--- config.mk ---
export PLATFORM = ihp-sg13g2
export DESIGN_NAME = carpici_denetleyici
export DESIGN_NICKNAME = d
export VERILOG_FILES = /design/src/rtl/carpici_denetleyici.sv
export SDC_FILE = /design/constraint.sdc
export NUM_CORES = 1
export LEC_CHECK = 0
export BUFFER_PORTS_ARGS = -buffer_cell sg13g2_buf_2
export CORE_MARGIN = 17
export CORE_UTILIZATION = 39
export CTS_CLUSTER_SIZE = 6
export DETAILED_ROUTE_END_ITERATION = 7
export PLACE_DENSITY = 0.61
export RECOVER_POWER = 50
export SYNTH_ARGS = -nofsm -noshare
export SYNTH_HDL_FRONTEND = slang
export SYNTH_SLANG_ARGS = --single-unit
--- constraint.sdc ---
create_clock -name clk_i -period 11.68 [get_ports clk_i]
set_clock_uncertainty 0.1 [all_clocks]
set_input_delay 2.92 -clock clk_i [delete_from_list [all_inputs] [get_ports clk_i]]
set_output_delay 2.92 -clock clk_i [all_outputs]
set_load 0.03 [all_outputs]
--- src/rtl/carpici_denetleyici.sv ---
// Two-requester front end for a shared combinational 32x32 signed multiplier:
// round-robin grant, multicycle settle, RISC-V M high/low word correction.
module carpici_denetleyici #(
    parameter int CARPIM_CEVRIM = 2
) (
    input  logic        clk_i,
    input  logic        rstn_i,
    input  logic        istek0_gecerli_i,
    output logic        istek0_hazir_o,
    input  logic [31:0] istek0_islec0_i,
    input  logic [31:0] istek0_islec1_i,
    input  logic [1:0]  istek0_islem_i,
    input  logic        istek1_gecerli_i,
    output logic        istek1_hazir_o,
    input  logic [31:0] istek1_islec0_i,
    input  logic [31:0] istek1_islec1_i,
    input  logic [1:0]  istek1_islem_i,
    output logic [31:0] carpici_islec0_o,
    output logic [31:0] carpici_islec1_o,
    output logic        carpici_gecerli_o,
    input  logic [63:0] carpici_carpim_i,
    output logic        sonuc_gecerli_o,
    input  logic        sonuc_hazir_i,
    output logic [31:0] sonuc_o,
    output logic        sonuc_kimlik_o
);

    typedef enum logic [1:0] {BOS, BEKLE, SONUC} durum_t;

    localparam logic [3:0] SAYAC_BAS = 4'(CARPIM_CEVRIM - 1);

    durum_t      durum;
    logic [3:0]  sayac;
    logic        oncelik;
    logic [1:0]  islem_q;
    logic        kimlik_q;

    logic        secim;
    logic        istek_var;
    logic [31:0] sec_islec0;
    logic [31:0] sec_islec1;
    logic [1:0]  sec_islem;

    always_comb begin
        istek_var  = istek0_gecerli_i | istek1_gecerli_i;
        secim      = (istek0_gecerli_i & istek1_gecerli_i) ? oncelik : istek1_gecerli_i;
        sec_islec0 = secim ? istek1_islec0_i : istek0_islec0_i;
        sec_islec1 = secim ? istek1_islec1_i : istek0_islec1_i;
        sec_islem  = secim ? istek1_islem_i  : istek0_islem_i;
    end

    // Gated with reset so a requester held valid through reset sees no grant.
    assign istek0_hazir_o = rstn_i && (durum == BOS) && istek_var && !secim;
    assign istek1_hazir_o = rstn_i && (durum == BOS) && istek_var &&  secim;

    // The multiplier is signed x signed; unsigned operands need the other
    // operand added into the high word for each operand whose MSB is set.
    logic [31:0] ust;
    logic [31:0] ek_a;
    logic [31:0] ek_b;
    logic [31:0] duzeltilmis;

    always_comb begin
        ust  = carpici_carpim_i[63:32];
        ek_a = (islem_q[1] && carpici_islec1_o[31]) ? carpici_islec0_o : 32'd0;
        ek_b = (islem_q == 2'b11 && carpici_islec0_o[31]) ? carpici_islec1_o : 32'd0;
        case (islem_q)
            2'b00:   duzeltilmis = carpici_carpim_i[31:0];
            2'b01:   duzeltilmis = ust;
            default: duzeltilmis = ust + ek_a + ek_b;
        endcase
    end

    always_ff @(posedge clk_i or negedge rstn_i) begin
        if (!rstn_i) begin
            durum             <= BOS;
            sayac             <= 4'd0;
            oncelik           <= 1'b0;
            carpici_islec0_o  <= 32'd0;
            carpici_islec1_o  <= 32'd0;
            islem_q           <= 2'b00;
            kimlik_q          <= 1'b0;
            carpici_gecerli_o <= 1'b0;
            sonuc_gecerli_o   <= 1'b0;
            sonuc_o           <= 32'd0;
            sonuc_kimlik_o    <= 1'b0;
        end else begin
            case (durum)
                BOS: begin
                    if (istek_var) begin
                        carpici_islec0_o  <= sec_islec0;
                        carpici_islec1_o  <= sec_islec1;
                        islem_q           <= sec_islem;
                        kimlik_q          <= secim;
                        oncelik           <= ~secim;
                        sayac             <= SAYAC_BAS;
                        carpici_gecerli_o <= 1'b1;
                        durum             <= BEKLE;
                    end
                end
                BEKLE: begin
                    if (sayac != 4'd0) begin
                        sayac <= sayac - 4'd1;
                    end else begin
                        sonuc_o           <= duzeltilmis;
                        sonuc_kimlik_o    <= kimlik_q;
                        carpici_gecerli_o <= 1'b0;
                        sonuc_gecerli_o   <= 1'b1;
                        durum             <= SONUC;
                    end
                end
                SONUC: begin
                    if (sonuc_hazir_i) begin
                        sonuc_gecerli_o <= 1'b0;
                        durum           <= BOS;
                    end
                end
                default: durum <= BOS;
            endcase
        end
    end

endmodule

==> reports/qor.csv, run 1 <==
metric;value;unit
CP endpoint kind;output pin;
Post-Syn Nets;1406;
vias in the first global route;9207;
final instance area;0.01900;mm2
cell area after synthesis;0.01581;mm2
Fin Setup TNS;0;ns
Synth area leader;dfrbpq_1;
clock tree buffer depth;2;
Comb pwr share;0.452;
Synth Area per Inst;13.12;um2
Routed Antenna Nets;0;
Peak VDD IR;2.865;mV
Flop pwr share;0.400;
final setup fails;0;
clock sink count;109;
area fraction of the dominant cell type after synthesis;0.3379;
total core area;0.03944;mm2
die width;235.3;um
WL per Instance;28.43;um
hold buffers post-CTS;0;
Synth Instances;1205;
routed wire length;43.44;mm
TritonRoute pass-1 iters;5;
total leakage power;1.358;uW
Metal4 WL post-DR;1.024;mm
Initial Util;0.4008;
Worst R2R End;sonuc_o[30];
Data arrival, critical path;3.66;ns
dominant synthesized flop cell;dfrbpq_1;
max-cap violations;0;
Slew Limit Fails;0;
hold depth;1;
Final GP Congestion;0.5995;
diode count;0;
Total GRT Usage;0.1008;
Final Critical Period;6.677;ns
Area contributors post-synth;dfrbpq_1 (34%), nand2_1 (12%), xnor2_1 (8.0%);
synth unique cells;37;
worst reg2reg setup slack;7.51;ns
clock slew at reported path FFs;0.03;ns
Tcrit/Tclk final;0.5716;
vias;9297;
drc violations;0;
placed cell area;0.01839;mm2
CTS root buf;buf_8;
PD cells;114.2;mW/mm2
Int Pwr;1308;uW
critical path type;in2out;
post-synthesis register bit count;109;
cts bufs inserted;17;
Required @ worst endpoint;8.66;ns
max-fanout violation count;1;
Port Buffers;301;
die area;0.05538;mm2
CP max-delay cell;nor3_1;
IO Pins;302;
FF-to-FF path depth;23;
Nets;1728;
H-Tree Level Count;4;
critical-path maximum fanout;7;
failing checks;max-fanout violations;
Vias/cell;6.084;
postcts setup bufs;0;
worst path cell trace;buf_1 -> inv_1 -> o21ai_1 -> nor3_1 -> and2_1 -> buf_2;
number of DRC markers after the initial detailed-route iteration;508;
Rows;52;
clock share of power;0.148;
Worst-Skew Late Latency;0.30;ns
initial antenna violation count;0;
CP startpoint kind;input port;
Hold Fails Final Rpt;0;
P_sw;860.1;uW
WP buf/inv;3;
# Taps;0;
DPL Wire Length;36.53;mm
post-CTS sizing;0;
status;complete, but fails checks;
largest net degree at the start of global routing;17;
max-slew headroom at the worst pin;0.7305;
CTS tree;built;
Metal3 WL;19.51;mm
Largest stage delay, worst path;0.30;ns
post-synthesis sequential area ratio;0.3379;
share of layout cells above drive strength 1;0.1551;
Area growth, synth to finish;20.18;%
switching part of the total;0.3965;
worst r2r src;islem_q[1];
GRT overflow;0;
Syn. warnings;1;
Slew @ Worst Pin;0.6756;ns
Fmax achieved;149.8;MHz
Die H;235.3;um
first-pass GRT wire length;63.99;mm
hold path start;sayac[3];
unrepaired setup endpoints after global routing;no;
Top delay family on crit path;simple AND/OR/NAND/NOR gates;
Worst Hold Class;reg2reg;
Metal2 wire length;22.90;mm
Hold EP;sayac[3];
## worst max path at each step
stage	start	endpoint	cells past startpoint
after global routing	istek0_gecerli_i	istek0_hazir_o	5
after CTS	istek0_gecerli_i	istek1_hazir_o	6
after floorplan	istek0_gecerli_i	istek0_hazir_o	7
final	istek0_gecerli_i	istek1_hazir_o	6
after detailed placement	istek0_gecerli_i	istek0_hazir_o	5
after global placement	istek0_gecerli_i	istek1_hazir_o	6
## metal layers
layer / up-vias / share of wire / track usage
Metal3: 154 / 0.45 / 0.1658
Metal2: 4292 / 0.53 / 0.2454
Metal5: - / 0.00016 / 0
Metal4: 2 / 0.024 / 0
Metal1: 4849 / - / -
## cells by family after synthesis
family                    synth area share
and+or+nand+nor                     0.2707
muxes                              0.02319
AOI/OAI and AO/OA                   0.2027
xor gates and xnor gates           0.09919
buffers and inverters              0.06636
DFF                                 0.3379
## metrics by stage
step / setup slack (ns) / hold WS (ns) / power (uW) / utilization / std cells
2_1_floorplan: 4.905 / 0.1587 / 1548 / - / 1205
3_3_place_gp: 5.017 / 0.1682 / 1877 / 0.4664 / 1508
3_5_place_dp: 4.995 / 0.1700 / 1887 / 0.4664 / 1508
4_1_cts: 4.998 / 0.1804 / 2212 / 0.4858 / 1528
5_1_grt: 4.897 / 0.1864 / 2311 / 0.4817 / 1528
6_report: 5.003 / 0.1784 / 2169 / 0.4817 / 1528
## layout by cell type (no fill, tap or decap), types with 3 or more instances in the layout
master / instances
o21ai_1: 105
and3_1: 10
nand4_1: 12
a21oi_1: 111
buf_16: 16
a221oi_1: 12
xor2_1: 21
buf_1: 191
xnor2_1: 87
and2_1: 23
inv_1: 33
nand2_1: 264
buf_2: 212
nor2b_1: 14
a21o_1: 17
or3_1: 4
nor3_1: 17
mux2_1: 16
nand3b_1: 6
nand2b_1: 37
dfrbpq_1: 109
a22oi_1: 76
nor4_1: 3
nor2_1: 55
or2_1: 14
and4_1: 5
nand3_1: 47
## power by group through the flow
stage,registers (uW),clock network (uW),logic (uW)
floorplan,972,0,576
global placement,874,0,1000
detailed placement,877,0,1010
CTS,872,327,1010
global route,889,340,1080
finish,868,322,980
## state kept, by name, indices dropped and copies added (netlist names)
| signal | flops |
|---|---|
| carpici_islec0_o | 32 |
| carpici_islec1_o | 32 |
| sonuc_o | 32 |
| sayac | 4 |
| durum | 2 |
| islem_q | 2 |
| carpici_gecerli_o | 1 |
| kimlik_q | 1 |
| oncelik | 1 |
| sonuc_gecerli_o | 1 |
| sonuc_kimlik_o | 1 |
## final cells by class
class,count,area (um2)
multi-input combinational,966,9419
clock inverter,3,16.33
fill,2493,20440
clock buffer,17,749.3
inverter,30,163.3
timing repair buffer,403,3309
sequential,109,5340
## Yosys cell counts (21+ instances only)
| library cell | count |
|---|---|
| a21oi_1 | 111 |
| a22oi_1 | 76 |
| and2_1 | 23 |
| buf_1 | 77 |
| dfrbpq_1 | 109 |
| inv_1 | 30 |
| nand2_1 | 264 |
| nand2b_1 | 37 |
| nand3_1 | 47 |
| nor2_1 | 55 |
| o21ai_1 | 105 |
| xnor2_1 | 87 |
| xor2_1 | 21 |
(Power assumes the default switching activity.)
==> run 2: changes to the inputs <==
Clock period 11.68 ns to 6.7 ns, I/O delays scaled along.
==> run 2 against run 1 <==
- the run still ends with max-fanout violations unresolved
- sequential share of layout area about the same
- global-route usage grew 0.29 points
- sequential power is 74% higher
- die area is the same
- setup slack worse by 2.9 ns
- flip-flop and latch count unchanged
- utilization is 0.069 points higher
- register-to-register slack worse by 4.9 ns
- cell area is 0.14% higher
- total power up 75%
- critical endpoint is now sonuc_o[30]
==> reports/qor.csv, run 2 (synthesized netlist as in run 1, its figures left out) <==
metric;value;unit
Largest stage delay, worst path;0.29;ns
Fin Setup TNS;0;ns
Slew Limit Fails;0;
clock tree buffer depth;2;
hold buffers post-CTS;0;
CP startpoint kind;input port;
number of DRC markers after the initial detailed-route iteration;545;
Int Pwr;2286;uW
Area growth, synth to finish;20.35;%
unrepaired setup endpoints after global routing;no;
first-pass GRT wire length;66.13;mm
CP Depth;20;
clock slew at reported path FFs;0.03;ns
CTS root buf;buf_8;
Port Buffers;301;
routed wire length;44.36;mm
Metal3 WL;19.93;mm
Worst Hold Class;reg2reg;
H-Tree Level Count;4;
failing checks;max-fanout violations;
vias;9332;
WP buf/inv;1;
largest net degree at the start of global routing;17;
max-fanout violation count;1;
Data arrival, critical path;4.74;ns
Metal2 wire length;23.47;mm
Final Critical Period;4.640;ns
FF-to-FF path depth;23;
Slew @ Worst Pin;0.6563;ns
Routed Antenna Nets;0;
clock share of power;0.148;
max-cap violations;0;
commonest non-fill, non-tap cells in the layout;nand2_1 (264), buf_2 (219), buf_1 (186), a21oi_1 (111), dfrbpq_1 (109);
# Taps;0;
Peak VDD IR;6.408;mV
clock sink count;109;
register area;0.005340;mm2
Rows;52;
Fmax achieved;215.5;MHz
critical path type;in2reg;
max-slew headroom at the worst pin;0.7383;
post-CTS sizing;0;
DPL Wire Length;37.43;mm
IO Pins;302;
postcts setup bufs;0;
P_sw;1508;uW
status;complete, but fails checks;
Overall Power;3795;uW
final setup fails;0;
total leakage power;1.358;uW
die area;0.05538;mm2
initial antenna violation count;0;
fin util;0.4824;
TritonRoute pass-1 iters;5;
fillers;2473;
critical-path maximum fanout;4;
PD cells;199.5;mW/mm2
Worst-Skew Late Latency;0.31;ns
share of layout cells above drive strength 1;0.1595;
Top cell by count, worst path;o21ai_1;
die width;235.3;um
GRT overflow;0;
vias in the first global route;9400;
Nets;1730;
Hold Fails Final Rpt;0;
worst path cell trace;buf_1 -> xnor2_1 -> xnor2_1 -> nand3_1 -> a221oi_1 -> o21ai_1 -> o21ai_1 -> and4_2 -> nor4_2 -> nor3_1 -> o21ai_1 -> a221oi_1 -> o21ai_1 -> a21o_1 -> a21oi_2 -> or3_2 -> nor2b_2 -> o21ai_1 -> mux2_1 -> a21o_1;
Top Registers;carpici_islec0_o: 32 flops, carpici_islec1_o: 32 flops, sonuc_o: 32 flops;
commonest non-fill, non-tap cell in the layout;nand2_1;
multi-input logic area;0.009419;mm2
CTS tree;built;
WL per Instance;28.99;um
cts bufs inserted;17;
total core area;0.03944;mm2
Total GRT Usage;0.1038;
drc violations;0;
Initial Util;0.4008;
Flop pwr share;0.398;
hold depth;2;
Top delay family on crit path;compound AO/OA/AOI/OAI gates;
switching part of the total;0.3973;
CP max-delay cell;a221oi_1;
Vias/cell;6.099;
Required @ worst endpoint;6.80;ns
Metal4 WL post-DR;958;um
Final GP Congestion;0.5863;
CP endpoint kind;register;
diode count;0;
Die H;235.3;um
Tcrit/Tclk final;0.6926;
Comb pwr share;0.454;
## run 2: cell count changes in the layout (fill, tap and decap cells not counted), sizes merged
cell	previous run	this run
buf	420	422
## run 2: worst reg2reg max path: cells and delay by family (launching register included)
kind / cells / stage delay, ns
compound gates: 10 / 1.49
flops: 1 / 0.28
mux: 1 / 0.18
xor+xnor: 1 / 0.17
buf+inv: 3 / 0.53
simple gates: 8 / 1.17
## run 2: final cells by class
cell class,instances,area share
clock inverters,3,0.0008584
flip-flops and latches,109,0.2807
inverters,30,0.008584
repair buffers,405,0.1754
multi-input cells,966,0.4951
clock buffers,17,0.03939
## run 2: per-layer routing
layer   share of wire  track usage
Metal2           0.53       0.2534
Metal3           0.45       0.1699
Metal4          0.022            0
Metal5              0            0
## run 2: power by group through the flow
stage	sequential, uW	clock, uW	combinational, uW
5_1_grt	1550	595	1900
3_3_place_gp	1520	0	1760
4_1_cts	1520	571	1780
2_1_floorplan	1690	0	1000
6_report	1510	561	1720
3_5_place_dp	1530	0	1770
## run 2: path summary, 6_finish.rpt
check / from / endpoint / slack (ns)
max in group asynchronous: rstn_i / carpici_islec0_o[21] / 3.55
worst min register to register: sonuc_o[19] / sonuc_o[19] / 0.18
worst max register to register: islem_q[1] / sonuc_o[30] / 2.66
worst min-delay path: sonuc_o[19] / sonuc_o[19] / 0.18
worst max-delay path: carpici_carpim_i[33] / sonuc_o[30] / 2.06
min in group asynchronous: rstn_i / sonuc_o[5] / 1.66
## run 2: metrics by stage
| step | hold slack [ns] | area (um2) | cells | setup slack, ns |
|---|---|---|---|---|
| after global placement | 0.1713 | 18410 | 1510 | 1.928 |
| after detailed placement | 0.1740 | 18410 | 1510 | 1.787 |
| after global routing | 0.1902 | 19020 | 1530 | 1.812 |
| final | 0.1785 | 19020 | 1530 | 2.060 |
| after floorplan | 0.1587 | 15810 | 1205 | 2.252 |
| after CTS | 0.1831 | 19170 | 1530 | 2.123 |
==> run 3: changes to the inputs <==
Settings changed: ABC_AREA from default to 1, PLACE_DENSITY 0.61 to 0.65.
Clock period 6.7 ns to 4.2 ns, I/O delays scaled along.
==> run 3 against run 2 <==
- the run still ends with max-fanout violations unresolved
- combinational power rose by 31%
- sequential share of layout area rose by 3.4 points
- global-route usage about the same
- clock power increased by 58%
- non-clock buffer count decreased by 25
- area after synthesis is 15% lower
- flip-flop and latch count unchanged
- critical path type unchanged
- critical endpoint unchanged
- highest routed layer unchanged
==> reports/qor.csv, run 3 <==
metric;value;unit
Area contributors post-synth;dfrbpq_1 (40%), nand2_1 (13%), nand3_1 (7.5%);
PD cells;326.9;mW/mm2
area fraction of the dominant cell type after synthesis;0.3963;
Slew @ Worst Pin;0.3721;ns
Tcrit/Tclk final;0.9400;
final setup fails;0;
die width;219.9;um
Die H;219.9;um
clock tree buffer depth;2;
WL per Instance;27.37;um
Area growth, synth to finish;25.88;%
count leader, synth;nand2_1;
Synth area leader;dfrbpq_1;
Post-Syn Nets;1249;
Syn. warnings;1;
commonest non-fill, non-tap cells in the layout;nand2_1 (249), buf_2 (215), buf_1 (165), inv_1 (127), nand3_1 (111);
TritonRoute pass-1 iters;5;
initial antenna violation count;0;
critical path type;in2reg;
# Taps;0;
Metal4 WL post-DR;916;um
Routed Antenna Nets;0;
Top Registers;carpici_islec0_o: 32 flops, carpici_islec1_o: 32 flops, sonuc_o: 32 flops;
total leakage power;1.117;uW
max-cap violations;0;
die area;0.04835;mm2
clock slew at reported path FFs;0.03;ns
Final Critical Period;3.948;ns
share of layout cells above drive strength 1;0.1903;
CP startpoint kind;input port;
max-fanout violation count;1;
fin util;0.5046;
Largest stage delay, worst path;0.16;ns
dominant synthesized flop cell;dfrbpq_1;
critical-path maximum fanout;3;
failing checks;max-fanout violations;
Worst Hold Class;reg2reg;
Fmax achieved;253.3;MHz
Vias/cell;5.839;
Synth Instances;1048;
pre-CTS WS;-0.007100;ns
diode count;0;
drc violations;0;
max-slew headroom at the worst pin;0.8516;
largest net degree at the start of global routing;17;
Worst-Skew Late Latency;0.31;ns
post-synthesis register bit count;109;
Nets;1598;
first-pass GRT wire length;57.12;mm
Top cell by count, worst path;nand2_2;
total core area;0.03362;mm2
Synth Area per Inst;12.86;um2
Peak VDD IR;10.96;mV
Metal2 wire length;19.57;mm
CP max-delay cell;nand3_1;
H-Tree Level Count;4;
routed wire length;38.26;mm
fin cells;1398;
cts bufs inserted;17;
Required @ worst endpoint;4.30;ns
Metal3 WL;17.77;mm
Commonest cells post-synth;nand2_1 (249), inv_1 (124), nand3_1 (111);
post-synthesis sequential area ratio;0.3963;
Rows;48;
# placed instances;1377;
DPL Wire Length;32.52;mm
CTS tree;built;
CP endpoint kind;register;
number of DRC markers after the initial detailed-route iteration;417;
Initial Util;0.4009;
vias in the first global route;8299;
Hold Fails Final Rpt;0;
cell area after synthesis;0.01348;mm2
IO Pins;302;
Port Buffers;301;
vias;8163;
Slew Limit Fails;0;
Final GP Congestion;0.5734;
setup slack after layout;0.2522;ns
GRT overflow;0;
CTS root buf;buf_8;
synth unique cells;25;
clock sink count;109;
commonest non-fill, non-tap cell in the layout;nand2_1;
Total GRT Usage;0.1034;
Data arrival, critical path;4.05;ns
status;complete, but fails checks;
hold buffers post-CTS;0;
==> run 3: changes by cell type in the layout (fill, tap and decap cells not counted), sizes merged, moves of 13 or more <==
cell    change
inv        +95
a21oi      -83
xnor2      -78
nand3      +64
o21ai      -36
a22oi      -27
buf        -25
a221oi     +20
nand2      +17
mux2       -16
nand2b     -14
and2       -13
nor3       -13
==> run 3: per-layer routing <==
metal / up-vias / part of all wire / global-route usage
Metal5: - / 0 / 0
Metal4: 0 / 0.024 / 0.0007271
Metal3: 166 / 0.46 / 0.1729
Metal2: 3750 / 0.51 / 0.2475
Metal1: 4247 / - / -
==> run 3: report_power, final <==
group	switching [uW]	internal [uW]	total [uW]
clock network	314	574	889
registers	280	2120	2400
logic	1500	755	2260
total	2090	3450	5540
==> run 3: final timing paths <==
kind	startpoint	to	slack, ns	depth (start not counted)
worst max-delay path	carpici_carpim_i[34]	sonuc_o[30]	0.25	41
worst min-delay path	sayac[3]	sayac[3]	0.18	2
worst max register to register	islem_q[1]	sonuc_o[30]	0.40	41
worst min register to register	sayac[3]	sayac[3]	0.18	2
max in group asynchronous	rstn_i	carpici_islec0_o[5]	1.73	6
min in group asynchronous	rstn_i	sonuc_o[24]	1.03	1
==> run 3: logic make-up after synthesis <==
| group | count (synthesis) | synth area share |
|---|---|---|
| flops | 109 | 0.3963 |
| simple gates | 522 | 0.3175 |
| buf+inv | 175 | 0.08228 |
| compound gates | 206 | 0.1651 |
| xor+xnor | 36 | 0.03878 |
==> run 3: what timing repair did <==
| item | in CTS | in global routing |
|---|---|---|
| gates resized for setup | 0 | 0 |
| endpoints found under the hold margin | 0 | 0 |
| setup endpoints to repair | 0 | 2 |
| setup buffers | 0 | 1 |
==> run 3: final cells by class <==
| cell class | count | area [um2] |
|---|---|---|
| Fill cell | 2097 | 16650 |
| Multi-Input combinational cell | 764 | 7027 |
| Sequential cell | 109 | 5340 |
| Timing Repair Buffer | 380 | 3148 |
| Clock buffer | 17 | 749.3 |
| Inverter | 125 | 682.2 |
| Clock inverter | 3 | 16.33 |
==> run 3: worst max-delay path: cells and delay by family <==
kind / cells / cell delay (ns)
compound gates: 2 / 0.21
simple gates: 38 / 2.76
buf+inv: 1 / 0.07
==> run 3: metrics by stage <==
step                 TNS (ns)  hold slack [ns]  power (uW)  cell area, um2
floorplan                   0           0.1490        3876           13480
global placement            0           0.1622        4739           16350
detailed placement  -0.007100           0.1612        4765           16350
CTS                         0           0.1699        5672           17120
global route        -0.004388           0.1837        5889           16960
finish                      0           0.1763        5545           16960
